This run uses the IHP SG13G2 PDK with a modified .lib file. The gates' delay, capacitance and power values were changed, so the results differ from those of the original IHP SG13G2. The other PDK files (.lef, .gds, wire RC) are unchanged.

--- config.mk ---
export PLATFORM = ihp-sg13g2
export DESIGN_NAME = layer_mac_scheduler_flat
export DESIGN_NICKNAME = d
export VERILOG_FILES = /design/src/rtl/layer_mac_scheduler_pkg.sv /design/src/rtl/layer_mac_scheduler_if.sv /design/src/rtl/layer_mac_scheduler_mac.sv /design/src/rtl/layer_mac_scheduler.sv /design/src/flat_wrapper.sv
export SDC_FILE = /design/constraint.sdc
export NUM_CORES = 2
export LEC_CHECK = 0
export BUFFER_PORTS_ARGS = -buffer_cell sg13g2_buf_2
export CORE_AREA = 18 18 415 418
export DETAILED_ROUTE_END_ITERATION = 8
export DIE_AREA = 0 0 433 436
export LIB_FILES = /design/modified/sg13g2_stdcell_typ_1p20V_25C.lib
export PLACE_DENSITY = 0.93
export SKIP_CTS_REPAIR_TIMING = 1
export SYNTH_ARGS = -nofsm -noshare
export SYNTH_HDL_FRONTEND = slang
export SYNTH_SLANG_ARGS = --single-unit
--- constraint.sdc ---
create_clock -name clk -period 37.1 [get_ports clk]
set_input_delay 3.71 -clock clk [delete_from_list [all_inputs] [get_ports clk]]
set_output_delay 3.71 -clock clk [all_outputs]
set_load 0.05 [all_outputs]
--- src/rtl/layer_mac_scheduler_pkg.sv ---
// Shared definitions for the layer MAC scheduler: data format, FSM state
// encoding and the ReLU/Q13 output mapping used by every neuron engine.
package layer_mac_scheduler_pkg;

  localparam int DW        = 32;
  localparam int FRAC      = 13;
  localparam int N_IN_DEF  = 15;
  localparam int N_OUT_DEF = 32;

  typedef enum logic [1:0] {
    S_IDLE = 2'd0,
    S_MAC  = 2'd1,
    S_ACT  = 2'd2,
    S_OUT  = 2'd3
  } state_e;

  // Negative sums clamp to zero. Positive sums keep the 16 bits just above
  // the binary point, so integer bits 31:29 are deliberately dropped.
  function automatic logic [DW-1:0] relu_q(input logic [DW-1:0] sum);
    logic [DW-1:0] res;
    res = '0;
    if (!sum[DW-1]) begin
      res[15:0] = sum[FRAC+15:FRAC];
    end
    return res;
  endfunction

endpackage

--- src/rtl/layer_mac_scheduler_if.sv ---
// Bundle of the vector input, ROM fetch and result handshake signals of the
// layer MAC scheduler. The scheduler uses the master view, its environment
// (vector source, weight/bias ROMs, result sink) uses the slave view.
interface layer_mac_scheduler_if #(
  parameter int N_IN  = layer_mac_scheduler_pkg::N_IN_DEF,
  parameter int N_OUT = layer_mac_scheduler_pkg::N_OUT_DEF
);
  import layer_mac_scheduler_pkg::*;

  localparam int WAW = $clog2(N_IN * N_OUT);
  localparam int BAW = $clog2(N_OUT);

  logic                 in_valid;
  logic                 in_ready;
  logic [N_IN*DW-1:0]   in_data;
  logic [WAW-1:0]       w_addr;
  logic [DW-1:0]        w_data;
  logic [BAW-1:0]       b_addr;
  logic [DW-1:0]        b_data;
  logic                 out_valid;
  logic                 out_ready;
  logic [BAW-1:0]       out_idx;
  logic [DW-1:0]        out_data;
  logic                 layer_done;

  modport master (
    input  in_valid, in_data, w_data, b_data, out_ready,
    output in_ready, w_addr, b_addr, out_valid, out_idx, out_data, layer_done
  );

  modport slave (
    output in_valid, in_data, w_data, b_data, out_ready,
    input  in_ready, w_addr, b_addr, out_valid, out_idx, out_data, layer_done
  );

endinterface

--- src/rtl/layer_mac_scheduler_mac.sv ---
// Shared multiply-accumulate unit: one signed product per enabled cycle,
// added into a 32-bit accumulator that wraps silently.
module layer_mac_scheduler_mac
  import layer_mac_scheduler_pkg::*;
(
  input  logic          clk,
  input  logic          reset,
  input  logic          clear_i,
  input  logic          en_i,
  input  logic [DW-1:0] a_i,
  input  logic [DW-1:0] b_i,
  output logic [DW-1:0] acc_o
);

  logic [DW-1:0] prod_lo;
  logic [DW-1:0] acc_q, acc_d;

  // Only the low word of the product is kept, so a DW-wide multiply is enough.
  assign prod_lo = $signed(a_i) * $signed(b_i);

  // Clear has priority so a new neuron always starts from zero.
  always_comb begin
    acc_d = acc_q;
    if (clear_i) begin
      acc_d = '0;
    end else if (en_i) begin
      acc_d = acc_q + prod_lo;
    end
  end

  // Accumulator register.
  always_ff @(posedge clk or posedge reset) begin
    if (reset) begin
      acc_q <= '0;
    end else begin
      acc_q <= acc_d;
    end
  end

  assign acc_o = acc_q;

endmodule

--- src/rtl/layer_mac_scheduler.sv ---
// Time-multiplexed fully connected layer: evaluates N_OUT neurons one after
// another on a single MAC unit, fetching weights and biases from 1-cycle
// synchronous ROMs and emitting one ReLU'd Q13 result per neuron.
module layer_mac_scheduler
  import layer_mac_scheduler_pkg::*;
#(
  parameter int N_IN  = N_IN_DEF,
  parameter int N_OUT = N_OUT_DEF
) (
  input  logic                  clk,
  input  logic                  reset,
  layer_mac_scheduler_if.master bus
);

  localparam int WAW = $clog2(N_IN * N_OUT);
  localparam int BAW = $clog2(N_OUT);
  localparam int KW  = $clog2(N_IN + 1);

  state_e          state_q, state_d;
  logic [KW-1:0]   k_q, k_d;
  logic [BAW-1:0]  j_q, j_d;
  logic [WAW-1:0]  w_addr_q, w_addr_d;
  logic            out_valid_q, out_valid_d;
  logic [BAW-1:0]  out_idx_q, out_idx_d;
  logic [DW-1:0]   out_data_q, out_data_d;
  logic            layer_done_q, layer_done_d;
  logic [DW-1:0]   vec_q [N_IN];
  logic            vec_load;
  logic            mac_clear;
  logic            mac_en;
  logic [DW-1:0]   x_sel;
  logic [DW-1:0]   acc;

  // The weight arriving at step k was addressed at step k-1, so it pairs with x[k-1].
  always_comb begin
    x_sel = '0;
    for (int i = 0; i < N_IN; i++) begin
      if (k_q == KW'(i + 1)) begin
        x_sel = vec_q[i];
      end
    end
  end

  // Next-state, counter, ROM address and result logic of the neuron sequencer.
  always_comb begin
    state_d      = state_q;
    k_d          = k_q;
    j_d          = j_q;
    w_addr_d     = w_addr_q;
    out_valid_d  = out_valid_q;
    out_idx_d    = out_idx_q;
    out_data_d   = out_data_q;
    layer_done_d = 1'b0;
    vec_load     = 1'b0;
    mac_clear    = 1'b0;
    mac_en       = 1'b0;
    unique case (state_q)
      S_IDLE: begin
        if (bus.in_valid) begin
          vec_load  = 1'b1;
          mac_clear = 1'b1;
          j_d       = '0;
          k_d       = '0;
          w_addr_d  = '0;
          state_d   = S_MAC;
        end
      end
      S_MAC: begin
        mac_en = (k_q != '0);
        if (k_q == KW'(N_IN)) begin
          state_d = S_ACT;
        end else begin
          k_d = k_q + KW'(1);
          if (k_q < KW'(N_IN - 1)) begin
            w_addr_d = w_addr_q + WAW'(1);
          end
        end
      end
      S_ACT: begin
        out_data_d  = relu_q(acc + bus.b_data);
        out_idx_d   = j_q;
        out_valid_d = 1'b1;
        state_d     = S_OUT;
      end
      S_OUT: begin
        if (bus.out_ready) begin
          out_valid_d = 1'b0;
          if (j_q == BAW'(N_OUT - 1)) begin
            layer_done_d = 1'b1;
            state_d      = S_IDLE;
          end else begin
            j_d       = j_q + BAW'(1);
            k_d       = '0;
            mac_clear = 1'b1;
            w_addr_d  = w_addr_q + WAW'(1);
            state_d   = S_MAC;
          end
        end
      end
      default: begin
        state_d = S_IDLE;
      end
    endcase
  end

  // State, counters and output registers; reset aborts any layer in flight.
  always_ff @(posedge clk or posedge reset) begin
    if (reset) begin
      state_q      <= S_IDLE;
      k_q          <= '0;
      j_q          <= '0;
      w_addr_q     <= '0;
      out_valid_q  <= 1'b0;
      out_idx_q    <= '0;
      out_data_q   <= '0;
      layer_done_q <= 1'b0;
    end else begin
      state_q      <= state_d;
      k_q          <= k_d;
      j_q          <= j_d;
      w_addr_q     <= w_addr_d;
      out_valid_q  <= out_valid_d;
      out_idx_q    <= out_idx_d;
      out_data_q   <= out_data_d;
      layer_done_q <= layer_done_d;
    end
  end

  // Activation vector is captured only on accept and held for the whole layer.
  always_ff @(posedge clk or posedge reset) begin
    if (reset) begin
      for (int i = 0; i < N_IN; i++) begin
        vec_q[i] <= '0;
      end
    end else if (vec_load) begin
      for (int i = 0; i < N_IN; i++) begin
        vec_q[i] <= bus.in_data[i*DW +: DW];
      end
    end
  end

  layer_mac_scheduler_mac u_mac (
    .clk     (clk),
    .reset   (reset),
    .clear_i (mac_clear),
    .en_i    (mac_en),
    .a_i     (bus.w_data),
    .b_i     (x_sel),
    .acc_o   (acc)
  );

  assign bus.in_ready   = (state_q == S_IDLE) && !reset;
  assign bus.w_addr     = w_addr_q;
  assign bus.b_addr     = j_q;
  assign bus.out_valid  = out_valid_q;
  assign bus.out_idx    = out_idx_q;
  assign bus.out_data   = out_data_q;
  assign bus.layer_done = layer_done_q;

endmodule

--- src/flat_wrapper.sv ---
// flat-port wrapper written by rule: the top's interface ports become plain ports
module layer_mac_scheduler_flat import layer_mac_scheduler_pkg::*;
#(
  parameter int N_IN  = N_IN_DEF,
  parameter int N_OUT = N_OUT_DEF
)
  (clk, reset, bus_in_valid, bus_in_data, bus_w_data, bus_b_data, bus_out_ready, bus_in_ready, bus_w_addr, bus_b_addr, bus_out_valid, bus_out_idx, bus_out_data, bus_layer_done);
  layer_mac_scheduler_if #(.N_IN(N_IN), .N_OUT(N_OUT)) bus_i ();
  input  logic clk;
  input  logic reset;
  input wire logic [$bits(bus_i.in_valid)-1:0] bus_in_valid;
  input wire logic [$bits(bus_i.in_data)-1:0] bus_in_data;
  input wire logic [$bits(bus_i.w_data)-1:0] bus_w_data;
  input wire logic [$bits(bus_i.b_data)-1:0] bus_b_data;
  input wire logic [$bits(bus_i.out_ready)-1:0] bus_out_ready;
  output wire logic [$bits(bus_i.in_ready)-1:0] bus_in_ready;
  output wire logic [$bits(bus_i.w_addr)-1:0] bus_w_addr;
  output wire logic [$bits(bus_i.b_addr)-1:0] bus_b_addr;
  output wire logic [$bits(bus_i.out_valid)-1:0] bus_out_valid;
  output wire logic [$bits(bus_i.out_idx)-1:0] bus_out_idx;
  output wire logic [$bits(bus_i.out_data)-1:0] bus_out_data;
  output wire logic [$bits(bus_i.layer_done)-1:0] bus_layer_done;
  assign bus_i.in_valid = bus_in_valid;
  assign bus_i.in_data = bus_in_data;
  assign bus_i.w_data = bus_w_data;
  assign bus_i.b_data = bus_b_data;
  assign bus_i.out_ready = bus_out_ready;
  assign bus_in_ready = bus_i.in_ready;
  assign bus_w_addr = bus_i.w_addr;
  assign bus_b_addr = bus_i.b_addr;
  assign bus_out_valid = bus_i.out_valid;
  assign bus_out_idx = bus_i.out_idx;
  assign bus_out_data = bus_i.out_data;
  assign bus_layer_done = bus_i.layer_done;
  layer_mac_scheduler #(.N_IN(N_IN), .N_OUT(N_OUT)) u_core (.clk(clk), .reset(reset), .bus(bus_i));
endmodule
--- ihp-sg13g2_excerpts/config.mk ---
# Excerpt of ihp-sg13g2/config.mk
# A value set with ?= is a default, which the design's own settings replace.
export DONT_USE_CELLS += \
sg13g2_lgcp_1 \
sg13g2_sighold \
sg13g2_slgcp_1 \
sg13g2_dfrbp_2
export CORE_MARGIN ?= 17.5
export PLACE_DENSITY ?= 0.65
export MIN_ROUTING_LAYER    ?= Metal2
export MAX_ROUTING_LAYER    ?= Metal5
--- ihp-sg13g2_excerpts/tech.lef ---
# Excerpt of ihp-sg13g2/lef/sg13g2_tech.lef
LAYER Metal2
  TYPE ROUTING ;
  DIRECTION VERTICAL ;
  PITCH 0.48 ;
  WIDTH 0.20 ;
END Metal2
LAYER Metal3
  TYPE ROUTING ;
  DIRECTION HORIZONTAL ;
  PITCH 0.42 ;
  WIDTH 0.20 ;
END Metal3
LAYER Metal4
  TYPE ROUTING ;
  DIRECTION VERTICAL ;
  PITCH 0.48 ;
  WIDTH 0.20 ;
END Metal4
LAYER Metal5
  TYPE ROUTING ;
  DIRECTION HORIZONTAL ;
  PITCH 0.42 ;
  WIDTH 0.20 ;
END Metal5
# Excerpt of ihp-sg13g2/lef/sg13g2_stdcell.lef
SITE CoreSite
  CLASS CORE ;
  SIZE 0.48 BY 3.78 ;
END CoreSite
--- ihp-sg13g2_excerpts/setRC.tcl ---
# Excerpt of ihp-sg13g2/setRC.tcl
# Resistance in kohm and capacitance in pF, per um of wire. Final timing uses extracted values instead.
set_layer_rc -layer Metal2 -resistance 2.53519E-03 -capacitance 1.69121E-04
set_layer_rc -layer Metal3 -resistance 1.54329E-03 -capacitance 1.82832E-04
set_layer_rc -layer Metal4 -resistance 6.31424E-04 -capacitance 1.66454E-04
set_layer_rc -layer Metal5 -resistance 6.84051E-04 -capacitance 8.57431E-05
set_wire_rc -signal -resistance 2.07259E-03 -capacitance 1.73072E-04
set_wire_rc -clock -resistance 2.48603E-03 -capacitance 1.44812E-04
--- ihp-sg13g2_excerpts/modified/cells.lib ---
/* modified .lib (not the original values) */
/* Excerpt of the modified library that the flow read. Cells: for some kinds of gate, the type with
   the most total area after synthesis. Some cells of the worst setup path after synthesis are
   included. Some of that path's arcs have their delay table, with only the index points near the
   path's slews and loads. Where several tables fit an arc's edges, the slowest sets its delay;
   tables that set no delay on this path are left out. The other tables are samples, cut to their
   first index points. Everything else is left out. */
/* /design/modified/sg13g2_stdcell_typ_1p20V_25C.lib (modified) */
library (sg13g2_stdcell_typ_1p20V_25C) {
  delay_model : table_lookup;
  capacitive_load_unit (1,pf);
  leakage_power_unit : "1pW";
  time_unit : "1ns";
  voltage_unit : "1V";
  nom_voltage : 1.2;
  power_lut_template (POWER_7x7ds1) {
    variable_1 : input_transition_time;
    variable_2 : total_output_net_capacitance;
  }
  lu_table_template (TIMING_DELAY_7x7ds1) {
    variable_1 : input_net_transition;
    variable_2 : total_output_net_capacitance;
  }
  power_lut_template (passive_POWER_7x1ds1) {
    variable_1 : input_transition_time;
  }
  cell (sg13g2_a21oi_1) {
    area : 9.072;
    cell_leakage_power : 141.951;
    pin (Y) {
      direction : "output";
      function : "!((A1*A2)+B1)";
      max_capacitance : 0.3;
    }
    pin (A1) {
      direction : "input";
      capacitance : 0.00259197;
    }
    pin (A2) {
      direction : "input";
      capacitance : 0.00262256;
    }
    pin (B1) {
      direction : "input";
      capacitance : 0.00247533;
    }
  }
  cell (sg13g2_a221oi_1) {
    area : 14.5152;
    pin (Y) {
      direction : "output";
      function : "!((A1*A2)+(B1*B2)+C1)";
      max_capacitance : 0.3;
      timing () {
        related_pin : "A2";
        timing_sense : negative_unate;
        timing_type : combinational;
        when : "(A1 * !B1 * !B2 * !C1)";
        cell_fall (TIMING_DELAY_7x7ds1) {
          index_1 ("0.0966, 0.174, 0.3294");
          index_2 ("0.001, 0.0234");
          values ( \
            "0.0857416, 0.186881", \
            "0.108712, 0.219293", \
            "0.143323, 0.273777" \
          );
        }
      }
    }
    pin (A1) {
      direction : "input";
      capacitance : 0.00255123;
    }
    pin (A2) {
      direction : "input";
      capacitance : 0.00258212;
    }
    pin (B1) {
      direction : "input";
      capacitance : 0.0025151;
    }
    pin (B2) {
      direction : "input";
      capacitance : 0.00259771;
    }
    pin (C1) {
      direction : "input";
      capacitance : 0.00245607;
    }
  }
  cell (sg13g2_and2_1) {
    area : 9.072;
    cell_leakage_power : 152.747;
    pin (X) {
      direction : "output";
      function : "(A*B)";
      max_capacitance : 0.3;
    }
    pin (A) {
      direction : "input";
      capacitance : 0.00241543;
    }
    pin (B) {
      direction : "input";
      capacitance : 0.00240931;
    }
  }
  cell (sg13g2_and3_2) {
    area : 12.7008;
    pin (X) {
      direction : "output";
      function : "(A*B*C)";
      max_capacitance : 0.6;
      timing () {
        related_pin : "A";
        timing_sense : positive_unate;
        timing_type : combinational;
        cell_fall (TIMING_DELAY_7x7ds1) {
          index_1 ("0.0186, 0.0966");
          index_2 ("0.001, 0.0468");
          values ( \
            "0.0936379, 0.177476", \
            "0.143447, 0.228563" \
          );
        }
      }
    }
    pin (A) {
      direction : "input";
      capacitance : 0.00242674;
    }
    pin (B) {
      direction : "input";
      capacitance : 0.00239776;
    }
    pin (C) {
      direction : "input";
      capacitance : 0.00240145;
    }
  }
  cell (sg13g2_buf_1) {
    area : 7.2576;
    cell_leakage_power : 153.341;
    pin (X) {
      direction : "output";
      function : "A";
      max_capacitance : 0.3;
      timing () {
        related_pin : "A";
        timing_sense : positive_unate;
        timing_type : combinational;
        cell_fall (TIMING_DELAY_7x7ds1) {
          index_1 ("0.0186, 0.0966");
          index_2 ("0.001, 0.0234");
          values ( \
            "0.0653459, 0.133785", \
            "0.105997, 0.176249" \
          );
        }
      }
    }
    pin (A) {
      direction : "input";
      capacitance : 0.00212759;
    }
  }
  cell (sg13g2_dfrbpq_1) {
    area : 48.9888;
    cell_leakage_power : 760.669;
    pin (Q) {
      direction : "output";
      function : "IQ";
      max_capacitance : 0.3;
      timing () {
        related_pin : "CLK";
        timing_sense : non_unate;
        timing_type : rising_edge;
        cell_rise (TIMING_DELAY_7x7ds1) {
          index_1 ("0.0186, 0.0966");
          index_2 ("0.001, 0.0234, 0.039");
          values ( \
            "0.214147, 0.303532, 0.362875", \
            "0.26562, 0.355792, 0.415294" \
          );
        }
      }
    }
    pin (CLK) {
      direction : "input";
      capacitance : 0.00296356;
      internal_power () {
        rise_power (passive_POWER_7x1ds1) {
          index_1 ("0.0186, 0.0966, 0.174");
          values ( \
            "0.00662808, 0.0063963, 0.00641214" \
          );
        }
      }
    }
    pin (D) {
      direction : "input";
      capacitance : 0.00151899;
    }
    pin (RESET_B) {
      direction : "input";
      capacitance : 0.00544273;
    }
    ff (IQ,IQN) {
      clear : "RESET_B'";
      clocked_on : "CLK";
      next_state : "D";
    }
  }
  cell (sg13g2_inv_1) {
    area : 5.4432;
    cell_leakage_power : 62.3732;
    pin (Y) {
      direction : "output";
      function : "!(A)";
      max_capacitance : 0.3;
      timing () {
        related_pin : "A";
        timing_sense : negative_unate;
        timing_type : combinational;
        cell_rise (TIMING_DELAY_7x7ds1) {
          index_1 ("0.0186, 0.0966");
          index_2 ("0.001, 0.0234");
          values ( \
            "0.0283793, 0.117158", \
            "0.0549701, 0.175783" \
          );
        }
      }
    }
    pin (A) {
      direction : "input";
      capacitance : 0.00215059;
    }
  }
  cell (sg13g2_mux2_1) {
    area : 18.144;
    cell_leakage_power : 381.825;
    pin (X) {
      direction : "output";
      function : "(!S*A0)+(S*A1)";
      max_capacitance : 0.3;
      timing () {
        related_pin : "A0";
        timing_sense : positive_unate;
        timing_type : combinational;
        cell_rise (TIMING_DELAY_7x7ds1) {
          index_1 ("0.0186, 0.0966");
          index_2 ("0.001, 0.0234");
          values ( \
            "0.102647, 0.1944", \
            "0.148788, 0.240974" \
          );
        }
      }
      internal_power () {
        related_pin : "S";
        rise_power (POWER_7x7ds1) {
          index_1 ("0.0186, 0.0966");
          index_2 ("0.001, 0.0234");
          values ( \
            "0.00717065, 0.00747132", \
            "0.00709849, 0.00738392" \
          );
        }
      }
    }
    pin (A0) {
      direction : "input";
      capacitance : 0.00305861;
    }
    pin (A1) {
      direction : "input";
      capacitance : 0.00317307;
    }
    pin (S) {
      direction : "input";
      capacitance : 0.00555534;
    }
  }
  cell (sg13g2_nand2_1) {
    area : 7.2576;
    cell_leakage_power : 135.68;
    pin (Y) {
      direction : "output";
      function : "!(A*B)";
      max_capacitance : 0.3;
      timing () {
        related_pin : "A";
        timing_sense : negative_unate;
        timing_type : combinational;
        cell_rise (TIMING_DELAY_7x7ds1) {
          index_1 ("0.0186, 0.0966");
          index_2 ("0.001, 0.0234");
          values ( \
            "0.0327139, 0.125079", \
            "0.0629361, 0.186499" \
          );
        }
      }
    }
    pin (A) {
      direction : "input";
      capacitance : 0.00245304;
    }
    pin (B) {
      direction : "input";
      capacitance : 0.0025314;
    }
  }
  cell (sg13g2_nor2_1) {
    area : 7.2576;
    cell_leakage_power : 79.6066;
    pin (Y) {
      direction : "output";
      function : "!(A+B)";
      max_capacitance : 0.3;
    }
    pin (A) {
      direction : "input";
      capacitance : 0.00307109;
    }
    pin (B) {
      direction : "input";
      capacitance : 0.00294825;
    }
  }
  cell (sg13g2_nor3_2) {
    area : 16.3296;
    pin (Y) {
      direction : "output";
      function : "!(A+B+C)";
      max_capacitance : 0.6;
      timing () {
        related_pin : "A";
        timing_sense : negative_unate;
        timing_type : combinational;
        cell_fall (TIMING_DELAY_7x7ds1) {
          index_1 ("0.0186, 0.0966");
          index_2 ("0.001, 0.0468, 0.078");
          values ( \
            "0.0422987, 0.13053, 0.186979", \
            "0.0911477, 0.206518, 0.266424" \
          );
        }
      }
    }
    pin (A) {
      direction : "input";
      capacitance : 0.00581729;
    }
    pin (B) {
      direction : "input";
      capacitance : 0.00580932;
    }
    pin (C) {
      direction : "input";
      capacitance : 0.00562757;
    }
  }
  cell (sg13g2_o21ai_1) {
    area : 9.072;
    cell_leakage_power : 219.087;
    pin (Y) {
      direction : "output";
      function : "!((A1+A2)*B1)";
      max_capacitance : 0.3;
      timing () {
        related_pin : "A1";
        timing_sense : negative_unate;
        timing_type : combinational;
        cell_fall (TIMING_DELAY_7x7ds1) {
          index_1 ("0.0186, 0.0966");
          index_2 ("0.001, 0.0234, 0.039");
          values ( \
            "0.0500501, 0.152695, 0.222584", \
            "0.0790692, 0.190679, 0.261074" \
          );
        }
      }
    }
    pin (A1) {
      direction : "input";
      capacitance : 0.00370871;
    }
    pin (A2) {
      direction : "input";
      capacitance : 0.00367466;
    }
    pin (B1) {
      direction : "input";
      capacitance : 0.00353059;
    }
  }
  cell (sg13g2_or2_1) {
    area : 9.072;
    cell_leakage_power : 120.64;
    pin (X) {
      direction : "output";
      function : "(A+B)";
      max_capacitance : 0.3;
    }
    pin (A) {
      direction : "input";
      capacitance : 0.00180219;
    }
    pin (B) {
      direction : "input";
      capacitance : 0.0016769;
    }
  }
  cell (sg13g2_or4_1) {
    area : 14.5152;
    pin (X) {
      direction : "output";
      function : "(A+B+C+D)";
      max_capacitance : 0.3;
      timing () {
        related_pin : "A";
        timing_sense : positive_unate;
        timing_type : combinational;
        cell_fall (TIMING_DELAY_7x7ds1) {
          index_1 ("0.0186, 0.0966, 0.174");
          index_2 ("0.001, 0.0234");
          values ( \
            "0.264581, 0.388075", \
            "0.301764, 0.425228", \
            "0.328587, 0.452939" \
          );
        }
      }
    }
    pin (A) {
      direction : "input";
      capacitance : 0.00188913;
    }
    pin (B) {
      direction : "input";
      capacitance : 0.00182292;
    }
    pin (C) {
      direction : "input";
      capacitance : 0.001799;
    }
    pin (D) {
      direction : "input";
      capacitance : 0.00173907;
    }
  }
  cell (sg13g2_tielo) {
    area : 7.2576;
    cell_leakage_power : 78.0948;
    pin (L_LO) {
      direction : "output";
      function : "0";
    }
  }
  cell (sg13g2_xnor2_1) {
    area : 14.5152;
    cell_leakage_power : 241.511;
    pin (Y) {
      direction : "output";
      function : "!(A^B)";
      max_capacitance : 0.3;
      timing () {
        related_pin : "A";
        timing_sense : positive_unate;
        timing_type : combinational;
        when : "B";
        cell_fall (TIMING_DELAY_7x7ds1) {
          index_1 ("0.0186, 0.0966");
          index_2 ("0.001, 0.0234");
          values ( \
            "0.0818719, 0.193142", \
            "0.122744, 0.234248" \
          );
        }
      }
      internal_power () {
        related_pin : "B";
        rise_power (POWER_7x7ds1) {
          index_1 ("0.0186, 0.0966");
          index_2 ("0.001, 0.0234, 0.039");
          values ( \
            "0.00548872, 0.0054659, 0.00534138", \
            "0.00525605, 0.00536483, 0.0053384" \
          );
        }
      }
    }
    pin (A) {
      direction : "input";
      capacitance : 0.00432878;
    }
    pin (B) {
      direction : "input";
      capacitance : 0.003918;
    }
  }
}
Results with the modified .lib:
---- Word level (Yosys, flattened, before mapping) ----
Index checks and enable logic that the tools add are counted.
storage, ports and cells
  register bits after elaboration ......... 555
  input bits .............................. 548
  output and inout port bits .............. 54
  word-level logic and storage cells ...... 118
cells by class
  add/subtract/negate cells ............... 5
  multipliers ............................. 1
  order comparisons ....................... 1
  equality and inequality tests ........... 25
  mux-type cells .......................... 49
  reductions and logical operators ........ 13
operators with widths
  operator                                                               count
  32-bit 2-to-1 mux                                                      17
  32-bit adder                                                           2
  9-bit 2-to-1 mux                                                       5
  4-bit equality test, second input constant                             8
  32-bit by 32-bit multiplier with 32-bit output                         1
  9-bit case mux with 3 select lines                                     1
  4-bit by 3-bit equality test with 1-bit output, second input constant  4
  16-bit 2-to-1 mux                                                      1
  4-bit 2-to-1 mux                                                       4
  5-bit 2-to-1 mux                                                       3
  4-bit case mux with 3 select lines                                     1
  1-bit 2-to-1 mux                                                       10
  5-bit case mux with 2 select lines                                     1
  9-bit by 1-bit adder with 9-bit output, second input constant          1
  4-bit by 2-bit equality test with 1-bit output, second input constant  2
  2-bit != test, second input constant                                   4
  2-bit case mux with 4 select lines                                     1
  2-bit 2-to-1 mux                                                       3
  6-bit AND reduction                                                    1
  2-bit nonzero test                                                     3
  5-bit by 1-bit adder with 5-bit output, second input constant          1
  5-bit equality test, second input constant                             1
  5-bit AND reduction                                                    1
  4-bit by 1-bit adder with 4-bit output, second input constant          1
  other kinds (14)                                                       17

---- Depth between registers and ports, before layout ----
  depth after elaboration ................. 20
  depth in mapped cells ................... 44

---- Hierarchy ----
A second synthesis with hierarchy kept.
second synthesis, totals
  cell total of the unflattened synthesis .. 5932
  area total of the unflattened synthesis .. 87229.5 µm²
modules (own cells, without submodules)
  module                   times used  cells each  area each (µm²)  sequential area each (µm²)
  layer_mac_scheduler_mac  1           4042        44197.8          1567.6
  layer_mac_scheduler      1           1890        43031.7          25621.1

---- Worst setup path after synthesis ----
OpenSTA, ideal clock, no wires.
  kind .................................... in2reg
  from .................................... in bus_w_data[6]
  to ...................................... reg u_core.u_mac.acc_q[30] (netlist: u_core.u_mac.acc_o[30])
  setup time .............................. 177 ps
  data arrival time ....................... 8701 ps
  data required time ...................... 36923 ps
  setup slack ............................. 28222 ps
  cell stages on the path ................. 32
  cell sequence ........................... buf_2 inv_1 buf_1 a221oi_1 buf_2 or3_1 buf_2 and3_2 nor4_2 o21ai_1 or3_1 buf_1 nand2_1 xnor2_1 mux2_1 nand3_1 nand2_2 mux2_1 nor4_2 nor3_2 nor4_1 nor4_2 a21oi_2 nor3_2 nor4_2 a221oi_1 or4_1 buf_4 o21ai_1 o21ai_1 xnor2_1 o21ai_1
between the ends
  cells in the longest elaborated chain, start to end .. 4
ends and longest elaborated chain
  what                                            RTL line                       text
  start: declaration                              flat_wrapper.sv:13             input wire logic [$bits(bus_i.w_data)-1:0] bus_w_data;
  32-bit by 32-bit multiplier with 32-bit output  layer_mac_scheduler_mac.sv:19  assign prod_lo = $signed(a_i) * $signed(b_i);
  32-bit adder                                    layer_mac_scheduler_mac.sv:27  acc_d = acc_q + prod_lo;
  32-bit 2-to-1 mux                               layer_mac_scheduler_mac.sv:26  end else if (en_i) begin
  32-bit 2-to-1 mux                               layer_mac_scheduler_mac.sv:24  if (clear_i) begin
  end signal: assignment                          layer_mac_scheduler_mac.sv:34  acc_q <= '0;
  end signal: assignment                          layer_mac_scheduler_mac.sv:36  acc_q <= acc_d;
  end: declaration                                layer_mac_scheduler_mac.sv:16  logic [DW-1:0] acc_q, acc_d;
Every way passes these cells. The select of a mux whose other input is x is not followed.
A chain may end at the register's enable or synchronous reset.

---- Worst setup path after layout ----
  from .................................... in bus_w_data[4]
  to ...................................... reg u_core.u_mac.acc_q[30] (netlist: u_core.u_mac.acc_o[30])
The elaborated chain is that of the path after synthesis.

---- Use of the excerpt's cells after synthesis ----
cells by type
  cell                           count  total area (µm²)
  dfrbpq_1                       555    27188.8
  mux2_1                         568    10305.8
  xnor2_1                        688    9986.5
  nand2_1                        811    5885.9
  o21ai_1                        568    5152.9
  buf_1                          464    3367.5
  nor2_1                         412    2990.1
  a21oi_1                        318    2884.9
  a221oi_1                       126    1828.9
  and2_1                         159    1442.4
  or2_1                          89     807.4
  inv_1                          111    604.2
  or4_1                          18     261.3
  nor3_2                         10     163.3
  and3_2                         6      76.2
  tielo                          1      7.3
  types not in the excerpt (26)  1713   20984.3
  all cells                      6617   93937.6

---- Cell delays on the worst setup path before layout ----
OpenSTA, ideal clock, no wires.
start of the path
  kind .................................... in2reg
  arrival at the input port ............... 3.7100 ns
arcs
  cell            timing arc  edge in and out  input slew (ns)  fanout  output load (pF)  cell delay (ns)  output arrival (ns)
  buf_2           A->X        fall->fall       0.0000           10      0.0272            0.1083           3.8183
  inv_1           A->Y        fall->rise       0.0660           1       0.0022            0.0501           3.8684
  buf_1           A->X        rise->rise       0.0374           9       0.0254            0.1600           4.0284
  a221oi_1        C1->Y       rise->fall       0.1384           1       0.0024            0.0611           4.0895
  buf_2           A->X        fall->fall       0.0686           4       0.0104            0.1204           4.2099
  or3_1           C->X        fall->fall       0.0383           1       0.0024            0.1770           4.3868
  buf_2           A->X        fall->fall       0.0464           6       0.0148            0.1148           4.5017
  and3_2          A->X        fall->fall       0.0452           1       0.0059            0.1196           4.6213
  nor4_2          A->Y        fall->rise       0.0364           1       0.0039            0.2163           4.8375
  o21ai_1         A2->Y       rise->fall       0.1591           2       0.0054            0.1041           4.9416
  or3_1           B->X        fall->fall       0.0637           1       0.0021            0.2103           5.1519
  buf_1           A->X        fall->fall       0.0453           3       0.0073            0.0988           5.2506
  [8 not listed]  --          --               --               --      --                --               --
  nor4_1          A->Y        fall->rise       0.0976           1       0.0058            0.3190           6.9603
  nor4_2          A->Y        rise->fall       0.2591           3       0.0108            0.1935           7.1538
  a21oi_2         B1->Y       fall->rise       0.1309           3       0.0133            0.1109           7.2646
  nor3_2          A->Y        rise->fall       0.0935           1       0.0058            0.1012           7.3658
  nor4_2          B->Y        fall->rise       0.0628           6       0.0160            0.3395           7.7053
  a221oi_1        A2->Y       rise->fall       0.3195           2       0.0078            0.1801           7.8854
  or4_1           A->X        fall->fall       0.1254           1       0.0033            0.3246           8.2100
  buf_4           A->X        fall->fall       0.0622           4       0.0138            0.1145           8.3245
  o21ai_1         A2->Y       fall->rise       0.0337           1       0.0038            0.0909           8.4154
  o21ai_1         A1->Y       rise->fall       0.0829           1       0.0043            0.0902           8.5056
  xnor2_1         A->Y        fall->fall       0.0556           1       0.0035            0.1135           8.6191
  o21ai_1         A2->Y       fall->rise       0.0540           1       0.0015            0.0815           8.7006
end of the path
  data arrival time ....................... 8.7006 ns
  data required time ...................... 36.9227 ns
  setup slack ............................. 28.2221 ns

Results with the modified .lib:
==> summary.md <==
| Metric | Value |
|---|---|
| Run status | finished, violations left |
| Violated checks | max-fanout violations |
| N_taps | 0 |
| Worst skew pair latency | 0.44 ns |
| DR vias | 54,200 |
| Post-route DRC | 0 |
| DIE HEIGHT | 436 um |
| H-tree levels | 4 |
| Total wire length | 282.0 mm |
| Iteration-0 DRC Markers | 6,369 |
| Setup Viol. Count Final | 0 |
| Top cells by area, synth | dfrbpq_1 (29%), mux2_1 (11%), xnor2_1 (11%) |
| Worst r2r path cells | 34 |
| Final hold violation count | 0 |
| Max-fanout violation count | 1 |
| Worst path slowest cell | nor4_2 |
| Core area | 0.1574 mm^2 |
| ANT nets after route | 0 |
| Worst Hold Depth | 2 |
| Clock sinks | 555 |
| Kind of end point of the critical path | register |
| Post-synth top area share | 0.2894 |
| Share of cells above drive strength 1 | 0.1074 |
| Tcrit/Tclk final | 0.2694 |
| Worst path buffer plus inverter count | 6 |
| Detailed Routing Iterations Pass 1 | 5 |
| Initial antenna violation count | 4 |
| Flops & latches, synth | 555 |
| Largest area contributor in the netlist | dfrbpq_1 |
| Area growth syn-to-layout | 6.049% |
| Drt via density | 7.658 |
| Syn Inst Count | 6,617 |
| CP delay by family, top | simple AND/OR/NAND/NOR gates |
| Synth Warn # | 1 |
| Crit Path Category | in2reg |
| GRT overflow | 0 |
| Wire per inst | 39.84 um |
| Startpoint Class | input port |
| Io pins | 602 |
| MaxCap Viol Count | 0 |
| Row count | 105 |
| Worst EP arrival | 10.25 ns |
| Total GRT Usage | 0.1857 |
| Hold WC Path Type | reg2reg |
| Worst slew margin | 0.5683 |
| Clock Skew | 0.03147 ns |
| CTS Buf Count | 87 |
| Crit Path Max Fanout | 8 |
| Syn Std Cell Area | 0.09394 mm^2 |
| HPWL after DPL | 218.0 mm |
| Average size of a mapped cell | 14.20 um^2 |
| Clock-pin transition on the worst setup and hold timing paths | 0.03 ns |
| Clk buf depth | 3 |
| Distinct cells, synth | 42 |
| RSZ-0062 raised after global routing | no |
| Pins Over Slew Limit | 0 |
| Port bufs | 585 |
| Global-route wire length before repair | 402.0 mm |
| Primary FF master, synth | dfrbpq_1 |
| Worst Max-Slew Pin Slew | 1.082 ns |
| CP most frequent cell | xnor2_1 |
| Fmax | 100.0 MHz |
| Root Buffer | buf_16 |
| Number of global-route vias before repair | 49,410 |
| Die Area | 0.1888 mm^2 |
| Final GP Congestion | 0.6410 |
| Sequential share of the synthesized area | 0.2894 |
| Nets | 7,614 |
| Fin crit period | 9.996 ns |
| CTS tree | built |
| Worst path depth | 31 |
| R2R Setup Slk | 27.81 ns |
| Total negative slack | 0 ns |
| Worst path required time | 37.36 ns |
| Die width | 433 um |
| Starting Density | 0.5970 |
| Largest net degree at the start of global routing | 17 |
| Max incr delay on CP | 0.57 ns |
==> through the flow <==
stage	cells	worst slack (ns)	utilization	cell area, um^2	hold WS, ns
after floorplan	6632	18.56	-	94050	0.3712
after global placement	6977	27.02	0.6047	95160	0.3725
after detailed placement	6977	26.84	0.6047	95160	0.3789
after CTS	7076	27.37	0.6331	99620	0.3929
after global routing	7077	26.63	0.6331	99630	0.4093
final	7077	27.10	0.6331	99630	0.3874
==> layer usage <==
layer | vias to the layer above | track usage | share of wire | wire, um
Metal4 | 379 | 0.05559 | 0.16 | 45440
Metal5 | - | 0.004494 | 0.015 | 4314
Metal2 | 24980 | 0.4355 | 0.42 | 119000
Metal1 | 23710 | - | - | -
Metal3 | 5129 | 0.2697 | 0.40 | 113200
==> final cells by class <==
class	instances	area, um^2
antenna	1	5.443
inverter	116	640.5
tie	16	116.1
clock buffer	99	4460
multi-input combinational	5185	58140
timing repair buffer	1105	9081
fill	7347	57740
sequential	555	27190
==> flip-flops by register name, summed over array words and instances (netlist names) <==
register / flops
u_core.u_mac.acc_o: 32
u_core.bus.out_data: 16
u_core.bus.w_addr: 9
u_core.bus.out_idx: 5
u_core.bus.out_valid: 1
u_core.k_q: 4
u_core.bus.layer_done: 1
u_core.state_q: 2
u_core.bus.b_addr: 5
u_core.vec_q: 480
==> logic make-up after synthesis <==
family | Yosys count | share of synthesized area
other cells | 1 | 0.00007726
xor+xnor | 957 | 0.1479
compound gates | 1341 | 0.1462
flops | 555 | 0.2894
simple gates | 2312 | 0.2122
buf+inv | 876 | 0.09169
mux | 575 | 0.1125
==> Yosys cell counts, types with 17 or more instances <==
| master | count |
|---|---|
| a21o_1 | 150 |
| a21oi_1 | 318 |
| a221oi_1 | 126 |
| a22oi_1 | 173 |
| and2_1 | 159 |
| and3_1 | 46 |
| and4_1 | 17 |
| buf_1 | 464 |
| buf_16 | 26 |
| buf_2 | 154 |
| buf_4 | 78 |
| buf_8 | 38 |
| dfrbpq_1 | 555 |
| inv_1 | 111 |
| mux2_1 | 568 |
| nand2_1 | 811 |
| nand2b_1 | 143 |
| nand3_1 | 186 |
| nand3b_1 | 49 |
| nand4_1 | 103 |
| nor2_1 | 412 |
| nor2_2 | 18 |
| nor2b_1 | 90 |
| nor3_1 | 71 |
| o21ai_1 | 568 |
| or2_1 | 89 |
| or3_1 | 40 |
| or4_1 | 18 |
| xnor2_1 | 688 |
| xor2_1 | 269 |
==> final timing paths <==
check	startpoint	to
max	bus_w_data[4]	u_core.u_mac.acc_o[30]
max in group asynchronous	reset	u_core.vec_q[203]
min reg2reg	u_core.bus.out_data[11]	u_core.bus.out_data[11]
max reg2reg	u_core.k_q[2]	u_core.u_mac.acc_o[30]
min	u_core.bus.out_data[11]	u_core.bus.out_data[11]
min in group asynchronous	reset	u_core.vec_q[459]
==> worst reg2reg max path: cells and delay by family, from the launching register on <==
| kind | cells | stage delay, ns |
|---|---|---|
| flip-flops | 1 | 0.33 |
| buffers and inverters | 5 | 1.27 |
| AND/OR/NAND/NOR | 14 | 5.18 |
| AO/OA/AOI/OAI | 11 | 1.60 |
| XOR/XNOR | 4 | 0.73 |
==> layout by cell type (no fill, tap or decap), drive strengths merged, types with 81 or more instances in the layout <==
master / synthesis / layout
a21o: 150 / 150
a21oi: 324 / 324
a221oi: 126 / 126
a22oi: 173 / 173
and2: 159 / 159
buf: 760 / 1204
dfrbpq: 555 / 555
inv: 116 / 116
mux2: 568 / 568
nand2: 827 / 827
nand2b: 144 / 144
nand3: 186 / 186
nand4: 103 / 103
nor2: 430 / 430
nor2b: 95 / 95
nor3: 81 / 81
o21ai: 568 / 568
or2: 90 / 90
xnor2: 688 / 688
xor2: 269 / 269
Power is left out: the tool's default activity adds up to more than one toggle a clock period on the data nets, which glitch-free logic cannot reach.
